`config.mk`:
```
export PLATFORM = asap7
export DESIGN_NAME = gb_host_bridge
export DESIGN_NICKNAME = d
export VERILOG_FILES = /design/src/rtl/gb_host_bridge.sv
export SDC_FILE = /design/constraint.sdc
export NUM_CORES = 1
export LEC_CHECK = 0
export ABC_AREA = 1
export BUFFER_PORTS_ARGS = -buffer_cell BUFx3_ASAP7_75t_R
export CAP_MARGIN = 0
export CORE_ASPECT_RATIO = 1.25
export CORE_MARGIN = 1.5
export CORE_UTILIZATION = 53
export CORNER = BC
export CTS_CLUSTER_SIZE = 20
export DETAILED_ROUTE_END_ITERATION = 10
export PLACE_DENSITY = 0.85
export SLEW_MARGIN = 20
export SYNTH_ARGS = -nofsm -noshare
export SYNTH_HDL_FRONTEND = slang
export SYNTH_SLANG_ARGS = --single-unit
```
`constraint.sdc`:
```
# times in ps, capacitances in fF
create_clock -name gb_clk -period 190 [get_ports gb_clk]
set_input_delay 57 -clock gb_clk [delete_from_list [all_inputs] [get_ports gb_clk]]
set_output_delay 57 -clock gb_clk [all_outputs]
set_load 0.5 [all_outputs]
```
`src/rtl/gb_host_bridge.sv`:
```
// Byte-serial command bridge that issues single-cycle ghostbus writes and read strobes.
// Define GB_BRIDGE_TIMEOUT_EN to abandon packets that stall mid-stream for TO_CYCLES cycles.
module gb_host_bridge #(
    parameter int unsigned GB_AW     = 24,
    parameter int unsigned GB_DW     = 32,
    parameter int unsigned RD_LAT    = 2,
    parameter int unsigned TO_CYCLES = 1000
) (
    input  logic             gb_clk,
    input  logic             rst,
    input  logic [7:0]       in_data,
    input  logic             in_valid,
    output logic             in_ready,
    output logic [7:0]       out_data,
    output logic             out_valid,
    input  logic             out_ready,
    output logic [GB_AW-1:0] gb_addr,
    output logic [GB_DW-1:0] gb_wdata,
    input  logic [GB_DW-1:0] gb_rdata,
    output logic             gb_wen,
    output logic             gb_rstb,
    output logic             busy,
    output logic [7:0]       bad_cmd_cnt
);

    localparam int unsigned AB   = GB_AW / 8;
    localparam int unsigned DB   = GB_DW / 8;
    localparam int unsigned MAXB = (AB > DB) ? AB : DB;
    localparam int unsigned BCW  = $clog2(MAXB + 1);
    localparam int unsigned LCW  = $clog2(RD_LAT + 1);

    localparam logic [BCW-1:0] A_LAST   = BCW'(AB - 1);
    localparam logic [BCW-1:0] D_LAST   = BCW'(DB - 1);
    localparam logic [LCW-1:0] LAT_LAST = LCW'(RD_LAT);

    if ((GB_AW % 8 != 0) || (GB_DW % 8 != 0) || (GB_AW == 0) || (GB_DW == 0) ||
        (RD_LAT < 1) || (RD_LAT > 15) || (TO_CYCLES < 1)) begin : g_param_check
        $error("gb_host_bridge: illegal parameter combination");
    end

    typedef enum logic [2:0] {
        StIdle,
        StAddr,
        StData,
        StWstb,
        StRstb,
        StRwait,
        StResp
    } state_e;

    state_e           state;
    logic             is_write;
    logic [BCW-1:0]   byte_cnt;
    logic [LCW-1:0]   lat_cnt;
    logic [GB_AW-1:0] addr_sh;
    logic [GB_DW-1:0] wdata_sh;
    logic [GB_DW-1:0] resp_sh;
    logic [GB_AW-1:0] addr_nxt;
    logic [GB_DW-1:0] wdata_nxt;
    logic             accept;

`ifdef GB_BRIDGE_TIMEOUT_EN
    localparam int unsigned TCW = $clog2(TO_CYCLES + 1);
    localparam logic [TCW-1:0] TO_LAST = TCW'(TO_CYCLES - 1);
    logic [TCW-1:0] to_cnt;
`endif

    assign in_ready = (state == StIdle) || (state == StAddr) || (state == StData);
    assign busy     = (state != StIdle);
    assign accept   = in_valid && in_ready;
    assign out_data = resp_sh[GB_DW-1 -: 8];

    // Bytes land at their MSB-first position, so the shadow plus the current byte is the full word.
    always_comb begin
        addr_nxt  = addr_sh;
        wdata_nxt = wdata_sh;
        for (int unsigned i = 0; i < AB; i++) begin
            if (byte_cnt == BCW'(AB - 1 - i)) begin
                addr_nxt[8*i +: 8] = in_data;
            end
        end
        for (int unsigned i = 0; i < DB; i++) begin
            if (byte_cnt == BCW'(DB - 1 - i)) begin
                wdata_nxt[8*i +: 8] = in_data;
            end
        end
    end

    always_ff @(posedge gb_clk) begin
        if (rst) begin
            state       <= StIdle;
            is_write    <= 1'b0;
            byte_cnt    <= '0;
            lat_cnt     <= '0;
            addr_sh     <= '0;
            wdata_sh    <= '0;
            resp_sh     <= '0;
            gb_addr     <= '0;
            gb_wdata    <= '0;
            gb_wen      <= 1'b0;
            gb_rstb     <= 1'b0;
            out_valid   <= 1'b0;
            bad_cmd_cnt <= '0;
`ifdef GB_BRIDGE_TIMEOUT_EN
            to_cnt      <= '0;
`endif
        end else begin
            gb_wen  <= 1'b0;
            gb_rstb <= 1'b0;

            unique case (state)
                StIdle: begin
                    if (accept) begin
                        byte_cnt <= '0;
                        if (in_data == 8'h01) begin
                            is_write <= 1'b1;
                            state    <= StAddr;
                        end else if (in_data == 8'h02) begin
                            is_write <= 1'b0;
                            state    <= StAddr;
                        end else if (bad_cmd_cnt != 8'hFF) begin
                            bad_cmd_cnt <= bad_cmd_cnt + 8'd1;
                        end
                    end
                end
                StAddr: begin
                    if (accept) begin
                        addr_sh <= addr_nxt;
                        if (byte_cnt == A_LAST) begin
                            byte_cnt <= '0;
                            if (is_write) begin
                                state <= StData;
                            end else begin
                                gb_addr <= addr_nxt;
                                gb_rstb <= 1'b1;
                                state   <= StRstb;
                            end
                        end else begin
                            byte_cnt <= byte_cnt + BCW'(1);
                        end
                    end
                end
                StData: begin
                    if (accept) begin
                        wdata_sh <= wdata_nxt;
                        if (byte_cnt == D_LAST) begin
                            byte_cnt <= '0;
                            gb_addr  <= addr_sh;
                            gb_wdata <= wdata_nxt;
                            gb_wen   <= 1'b1;
                            state    <= StWstb;
                        end else begin
                            byte_cnt <= byte_cnt + BCW'(1);
                        end
                    end
                end
                StWstb: begin
                    state <= StIdle;
                end
                StRstb: begin
                    lat_cnt <= LCW'(1);
                    state   <= StRwait;
                end
                StRwait: begin
                    // lat_cnt equals the number of cycles elapsed since the strobe cycle.
                    if (lat_cnt == LAT_LAST) begin
                        resp_sh   <= gb_rdata;
                        out_valid <= 1'b1;
                        byte_cnt  <= '0;
                        state     <= StResp;
                    end else begin
                        lat_cnt <= lat_cnt + LCW'(1);
                    end
                end
                StResp: begin
                    if (out_valid && out_ready) begin
                        if (byte_cnt == D_LAST) begin
                            out_valid <= 1'b0;
                            state     <= StIdle;
                        end else begin
                            resp_sh  <= resp_sh << 8;
                            byte_cnt <= byte_cnt + BCW'(1);
                        end
                    end
                end
                default: begin
                    state <= StIdle;
                end
            endcase

`ifdef GB_BRIDGE_TIMEOUT_EN
            if (((state == StAddr) || (state == StData)) && !accept) begin
                if (to_cnt == TO_LAST) begin
                    to_cnt <= '0;
                    state  <= StIdle;
                    if (bad_cmd_cnt != 8'hFF) begin
                        bad_cmd_cnt <= bad_cmd_cnt + 8'd1;
                    end
                end else begin
                    to_cnt <= to_cnt + TCW'(1);
                end
            end else begin
                to_cnt <= '0;
            end
`endif
        end
    end

endmodule

```
==> results of run 1 <==
## path summary, 6_finish.rpt
kind	end	startpoint	slack (ps)
setup / recovery	in_ready	state[0]$_SDFFE_PP0P_	-47
hold / removal	resp_sh[2]$_SDFFE_PP0P_	gb_rdata[2]	18
setup reg to reg	resp_sh[6]$_SDFFE_PP0P_	state[0]$_SDFFE_PP0P_	-31
hold reg to reg	addr_sh[8]$_SDFFE_PP0P_	addr_sh[8]$_SDFFE_PP0P_	46
## metal layers
metal	up-vias	global-route usage, %	share of wire, %
M3	472	17.7	50
M6	0	0	0
M2	4732	20.3	37
M1	3590	-	-
M7	-	0	0
M5	0	3.14	3.9
M4	86	2.49	9.7
## flip-flops by register name (all words and copies together) (netlist names)
| signal | count |
|---|---|
| resp_sh | 32 |
| gb_wen | 1 |
| bad_cmd_cnt | 8 |
| state | 3 |
| lat_cnt | 2 |
| gb_rstb | 1 |
| gb_wdata | 32 |
| out_valid | 1 |
| gb_addr | 24 |
| wdata_sh | 24 |
| byte_cnt | 3 |
| is_write | 1 |
| addr_sh | 24 |
## cell type report
class | instances | area share (%)
clock buffer | 23 | 3.44
clock inverter | 9 | 0.781
inverter | 153 | 4.68
multi-input combinational | 618 | 42.4
sequential | 156 | 29.7
tap | 124 | 2.36
timing repair buffer | 256 | 16.6
## cells by family after synthesis
| logic type | after synthesis | synth area share (%) |
|---|---|---|
| compound gates | 360 | 31.6 |
| simple gates | 252 | 19.4 |
| buf+inv | 223 | 10.7 |
| flops | 156 | 37.7 |
| xor+xnor | 5 | 0.664 |
## report_power, final
group          internal [mW]  switching [mW]  total [mW]
Combinational         0.0840          0.0964       0.181
Sequential              1.24         0.00202        1.25
Clock                  0.829           0.554        1.38
Total                   2.16           0.652        2.81
## worst max-delay path: stages, from the launching register on
cell      delay (ps)
DFFHQNx1          43
BUFx6f            17
BUFx6f            12
BUFx6f            12
NOR2x2             8
NOR2x1            10
BUFx3             14
## through the flow
step | hold WS, ps | power [mW] | area [um^2]
after floorplan | 40.1 | 1.40 | 122
after global placement | 41.1 | 1.46 | 138
after detailed placement | 41.8 | 1.46 | 138
after CTS | 17.6 | 2.81 | 148
after global routing | 14.9 | 2.86 | 153
final | 18.0 | 2.81 | 153
## what timing repair did
item | 4_1_cts | 5_1_grt
setup buffers | 14 | 21
pin swaps | 4 | 74
setup endpoints to repair | 61 | 149
gates resized for setup | 35 | 69
cloned | 8 | 11
## Yosys cell counts (3+ instances only)
| cell type | instances | area, um^2 |
|---|---|---|
| BUFx2 | 54 | 3.94 |
| OA21x2 | 89 | 9.08 |
| AND3x1 | 3 | 0.262 |
| NOR2x2 | 5 | 0.729 |
| XOR2x2 | 4 | 0.642 |
| INVx1 | 149 | 6.52 |
| NOR2x1 | 88 | 7.70 |
| AO21x1 | 86 | 7.52 |
| BUFx3 | 5 | 0.437 |
| DFFHQNx1 | 156 | 45.5 |
| AOI21x1 | 103 | 12.0 |
| AND2x2 | 45 | 3.94 |
| NAND2x2 | 5 | 0.729 |
| OA211x2 | 25 | 2.92 |
| NAND3x1 | 5 | 0.802 |
| OAI21x1 | 56 | 6.53 |
| NAND2x1 | 95 | 8.31 |
| BUFx6f | 7 | 1.02 |
==> impl_metrics.csv, run 1 <==
group,metric,value,unit
floorplanning,coreArea,225,um^2
setup_path,rr_worst_depth,11,
setup_path,cp-start-kind,"register",
setup_path,crit_arrival,180,ps
global_route,first_global_vias,8045,
sta,period_needed,237,ps
outcome,status,"finished with violations",
sta,grt_setup_unrepaired,"yes",
setup_path,critPathMaxFanout,2,
synthesis,ys_warn_count,1,
clock_network,ctsHoldBuffers,0,
clock_network,cts_root_buf,"BUFx4",
routing,first_iter_violations,111,
power,max-vdd-ir-drop,8.85,mV
synthesis,ys_async_sr_fraction,0,%
sta,tns,-1918,ps
final_layout,final_cell_mix,"BUFx3, DFFHQNx1, INVx1",
global_route,grt_pass1_wl,3820,um
clock_network,insertion_delay,63,ps
clock_network,cts_made_buffers,17,
global_route,grt_util_all_layers,8.94,%
clock_network,htreeDepth,4,
sta,setup_viol,90,
sta,layout_setup_ws,-47.2,ps
final_layout,multi_input_area,64.9,um^2
floorplanning,start_util,53.7,%
sta,worst_pin_slew,118,ps
routing,wl_per_cell,1.88,um
synthesis,synthDistinctLibCells,29,
synthesis,synth_ff_type,"DFFHQNx1",
final_layout,finish.utilization,68.0,%
placement,dpl.cell_count,1255,
sta,final_max_slew_viol_count,0,
setup_path,cp.required,133,ps
synthesis,netlist_area,121,um^2
final_layout,layout-drive-gt1-share,41.8,%
sta,finalCritPeriodShare,125,%
sta,clock_skew,3.88,ps
clock_network,cts.path.max_buffers,2,
hold_path,min_path_type,"in2reg",
clock_network,clkSlewWorstSetupHoldPaths,14,ps
routing,totalWireLength,2520,um
routing,wl_m2,922,um
synthesis,synth_cells,996,
synthesis,ys_seq_elements,156,
sta,slew_headroom,63.2,%
final_layout,fill_cells,1088,
flow_run,drv_cap,0,
setup_path,path_class,"reg2out",
power,p_per_area,18300,nW/um^2
sta,finalHoldViolCount,0,
sta,max_freq,4220,MHz
outcome,violations,"setup timing",
routing,via_per_inst,6.63,
placement,dpl_worst_slack,-14.9,ps
floorplanning,row_count,62,
global_route,grt_overflow,0,
placement,place_congestion,0.550,
routing,drc,0,
final_layout,area_growth,26.8,%
power,leakage,119,nW
final_layout,regArea,45.5,um^2
clock_network,clock_sinks,156,
routing,num_vias,8880,
global_route,grt_max_degree,57,
placement,dp_hpwl,1740,um
floorplanning,dieArea,328,um^2
routing,postRouteAntennaNets,0,
setup_path,critPathCaptureType,"output port",
synthesis,syn-mean-instance-area,0.121,um^2
final_layout,fin_cells,1339,
routing,wl_m4,244,um
synthesis,syn_nets,1040,
clock_network,cts_tree,"built",
final_layout,fin_nets,1246,
final_layout,n_antenna_cell,0,
final_layout,final_common_cell,"BUFx3",
routing,firstDrtPassIters,4,
floorplanning,io_pins,121,
placement,portBuffers,120,
floorplanning,die_y,19.9,um
routing,wl_m3,1250,um
synthesis,ys_seq_area_share,37.7,%
hold_path,worstHoldPathCells,4,
floorplanning,dieWidth,16.5,um
No activity file was read; power rests on OpenSTA's default activity.
==> inputs of run 2 (changes only) <==
Settings changed: CORE_ASPECT_RATIO 1.25 to 0.9, CORE_MARGIN 1.5 to unset, SETUP_SLACK_MARGIN set to 30.0.
==> impl_metrics.csv, run 2 (same netlist as run 1, synthesis figures left out) <==
group,metric,value,unit
outcome,status,"finished with violations",
outcome,violations,"setup timing",
routing,num_vias,9389,
power,p_total,2.76,mW
global_route,grt_max_degree,47,
routing,firstDrtPassIters,4,
clock_network,cts_root_buf,"BUFx4",
setup_path,path_class,"reg2out",
global_route,first_global_vias,8436,
routing,first_iter_violations,176,
sta,finalCritPeriodShare,117,%
final_layout,finish.utilization,71.2,%
global_route,gr-usage-m4,3.12,%
routing,postRouteAntennaNets,0,
placement,dpl_worst_slack,-12.9,ps
power,p_per_area,17400,nW/um^2
power,max-vdd-ir-drop,12.7,mV
global_route,use_m2,24.9,%
global_route,m3_usage,20.5,%
final_layout,area_growth,31.3,%
final_layout,layout-drive-gt1-share,46.5,%
sta,clock_skew,4.43,ps
clock_network,insertion_delay,63,ps
setup_path,crit_arrival,166,ps
floorplanning,start_util,54.2,%
setup_path,critPathCaptureType,"output port",
sta,worst_pin_slew,110,ps
power,p_int,2.12,mW
clock_network,htreeDepth,4,
sta,setup_viol,131,
final_layout,fin_nets,1312,
sta,tns,-1712,ps
sta,slew_headroom,65.7,%
final_layout,final_cell_mix,"BUFx3, DFFHQNx1, INVx1",
hold_path,min_path_type,"in2reg",
sta,layout_setup_ws,-32.8,ps
global_route,busiest_layer,"M2",
clock_network,cts.path.max_buffers,2,
power,leakage,128,nW
placement,place_congestion,0.556,
global_route,grt_overflow,0,
routing,drc,0,
routing,wl_per_cell,1.91,um
placement,dpl.cell_count,1242,
power,swShare,23.0,%
power,power_frac_seq,45.2,%
clock_network,clkSlewWorstSetupHoldPaths,16,ps
global_route,grt_pass1_wl,4020,um
final_layout,fill_cells,959,
sta,period_needed,223,ps
setup_path,cp-start-kind,"register",
sta,grt_setup_unrepaired,"yes",
power,switching_power,635,uW
setup_path,critPathMaxFanout,3,
routing,totalWireLength,2640,um
flow_run,drv_cap,0,
clock_network,ctsHoldBuffers,0,
power,clockPowerShare,47.8,%
power,p_comb_share,7.1,%
sta,final_max_slew_viol_count,0,
global_route,grt_util_all_layers,10.5,%
floorplanning,die_y,16.3,um
final_layout,reg_top3,"gb_wdata x32, resp_sh x32",
placement,portBuffers,120,
floorplanning,io_pins,121,
sta,max_freq,4490,MHz
placement,dp_hpwl,1710,um
final_layout,fin_cells,1385,
clock_network,cts_made_buffers,17,
floorplanning,row_count,52,
clock_network,clock_sinks,156,
floorplanning,dieArea,292,um^2
setup_path,r2r_slack,-28,ps
sta,finalHoldViolCount,0,
clock_network,cts_tree,"built",
floorplanning,coreArea,223,um^2
routing,via_per_inst,6.78,
final_layout,n_antenna_cell,0,
floorplanning,dieWidth,17.9,um
final_layout,final_common_cell,"BUFx3",
setup_path,cp.required,133,ps
-- run 2: changes by cell type in the layout (fill, tap and decap cells not counted), sizes merged --
cell,before,now
BUF,279,341
INV,161,164
NAND2,101,102
-- run 2: timing repair --
| action | CTS | global route |
|---|---|---|
| pin swaps | 21 | 11 |
| endpoints found under the setup margin | 229 | 232 |
| hold endpoints to repair | 0 | 0 |
| setup buffers | 30 | 61 |
| gates cloned | 16 | 4 |
| resized for setup | 99 | 45 |
-- run 2: power groups by stage --
stage	Sequential, mW	Clock, mW	Combinational (mW)
2_1_floorplan	1.29	0	0.116
5_1_grt	1.25	1.36	0.201
6_report	1.25	1.32	0.195
4_1_cts	1.25	1.32	0.188
3_5_place_dp	1.29	0	0.174
3_3_place_gp	1.29	0	0.173
-- run 2: worst max-delay path, stage by stage (launching register included) --
cell,delay [ps]
DFFHQNx1,39
BUFx6f,14
BUFx6f,12
AND3x4,20
INVx3,5
BUFx3,12
-- run 2: cell type report --
| type | count | area (um^2) | share of cell area (%) |
|---|---|---|---|
| timing repair inverter | 3 | 0.350 | 0.221 |
| timing repair buffer | 318 | 31.8 | 20.0 |
| sequential | 156 | 45.5 | 28.7 |
| inverter | 153 | 7.52 | 4.74 |
| clock buffer | 23 | 5.06 | 3.19 |
| multi-input combinational | 619 | 64.4 | 40.6 |
| tap | 104 | 3.03 | 1.91 |
| clock inverter | 9 | 1.04 | 0.653 |
-- run 2: path summary, 6_finish.rpt --
kind / cells past startpoint / startpoint / endpoint
setup / recovery: 5 / state[1]$_SDFFE_PP0P_ / busy
hold / removal: 3 / in_data[2] / gb_wdata[2]$_SDFFE_PP0P_
setup reg to reg: 12 / state[1]$_SDFFE_PP0P_ / resp_sh[4]$_SDFFE_PP0P_
hold reg to reg: 2 / addr_sh[21]$_SDFFE_PP0P_ / addr_sh[21]$_SDFFE_PP0P_
-- run 2: metrics by stage --
stage          instance area [um^2]  hold WS [ps]
5_1_grt                         159          17.1
4_1_cts                         152          19.7
3_5_place_dp                    138          41.4
2_1_floorplan                   122          40.1
6_report                        159          19.1
3_3_place_gp                    138          41.5
-- run 2: routing by layer --
metal | wire length, um | part of all wire [%]
M5 | 68 | 2.6
M2 | 1010 | 38
M3 | 1270 | 48
M4 | 300 | 11
M6 | 0 | 0
M7 | 0 | 0
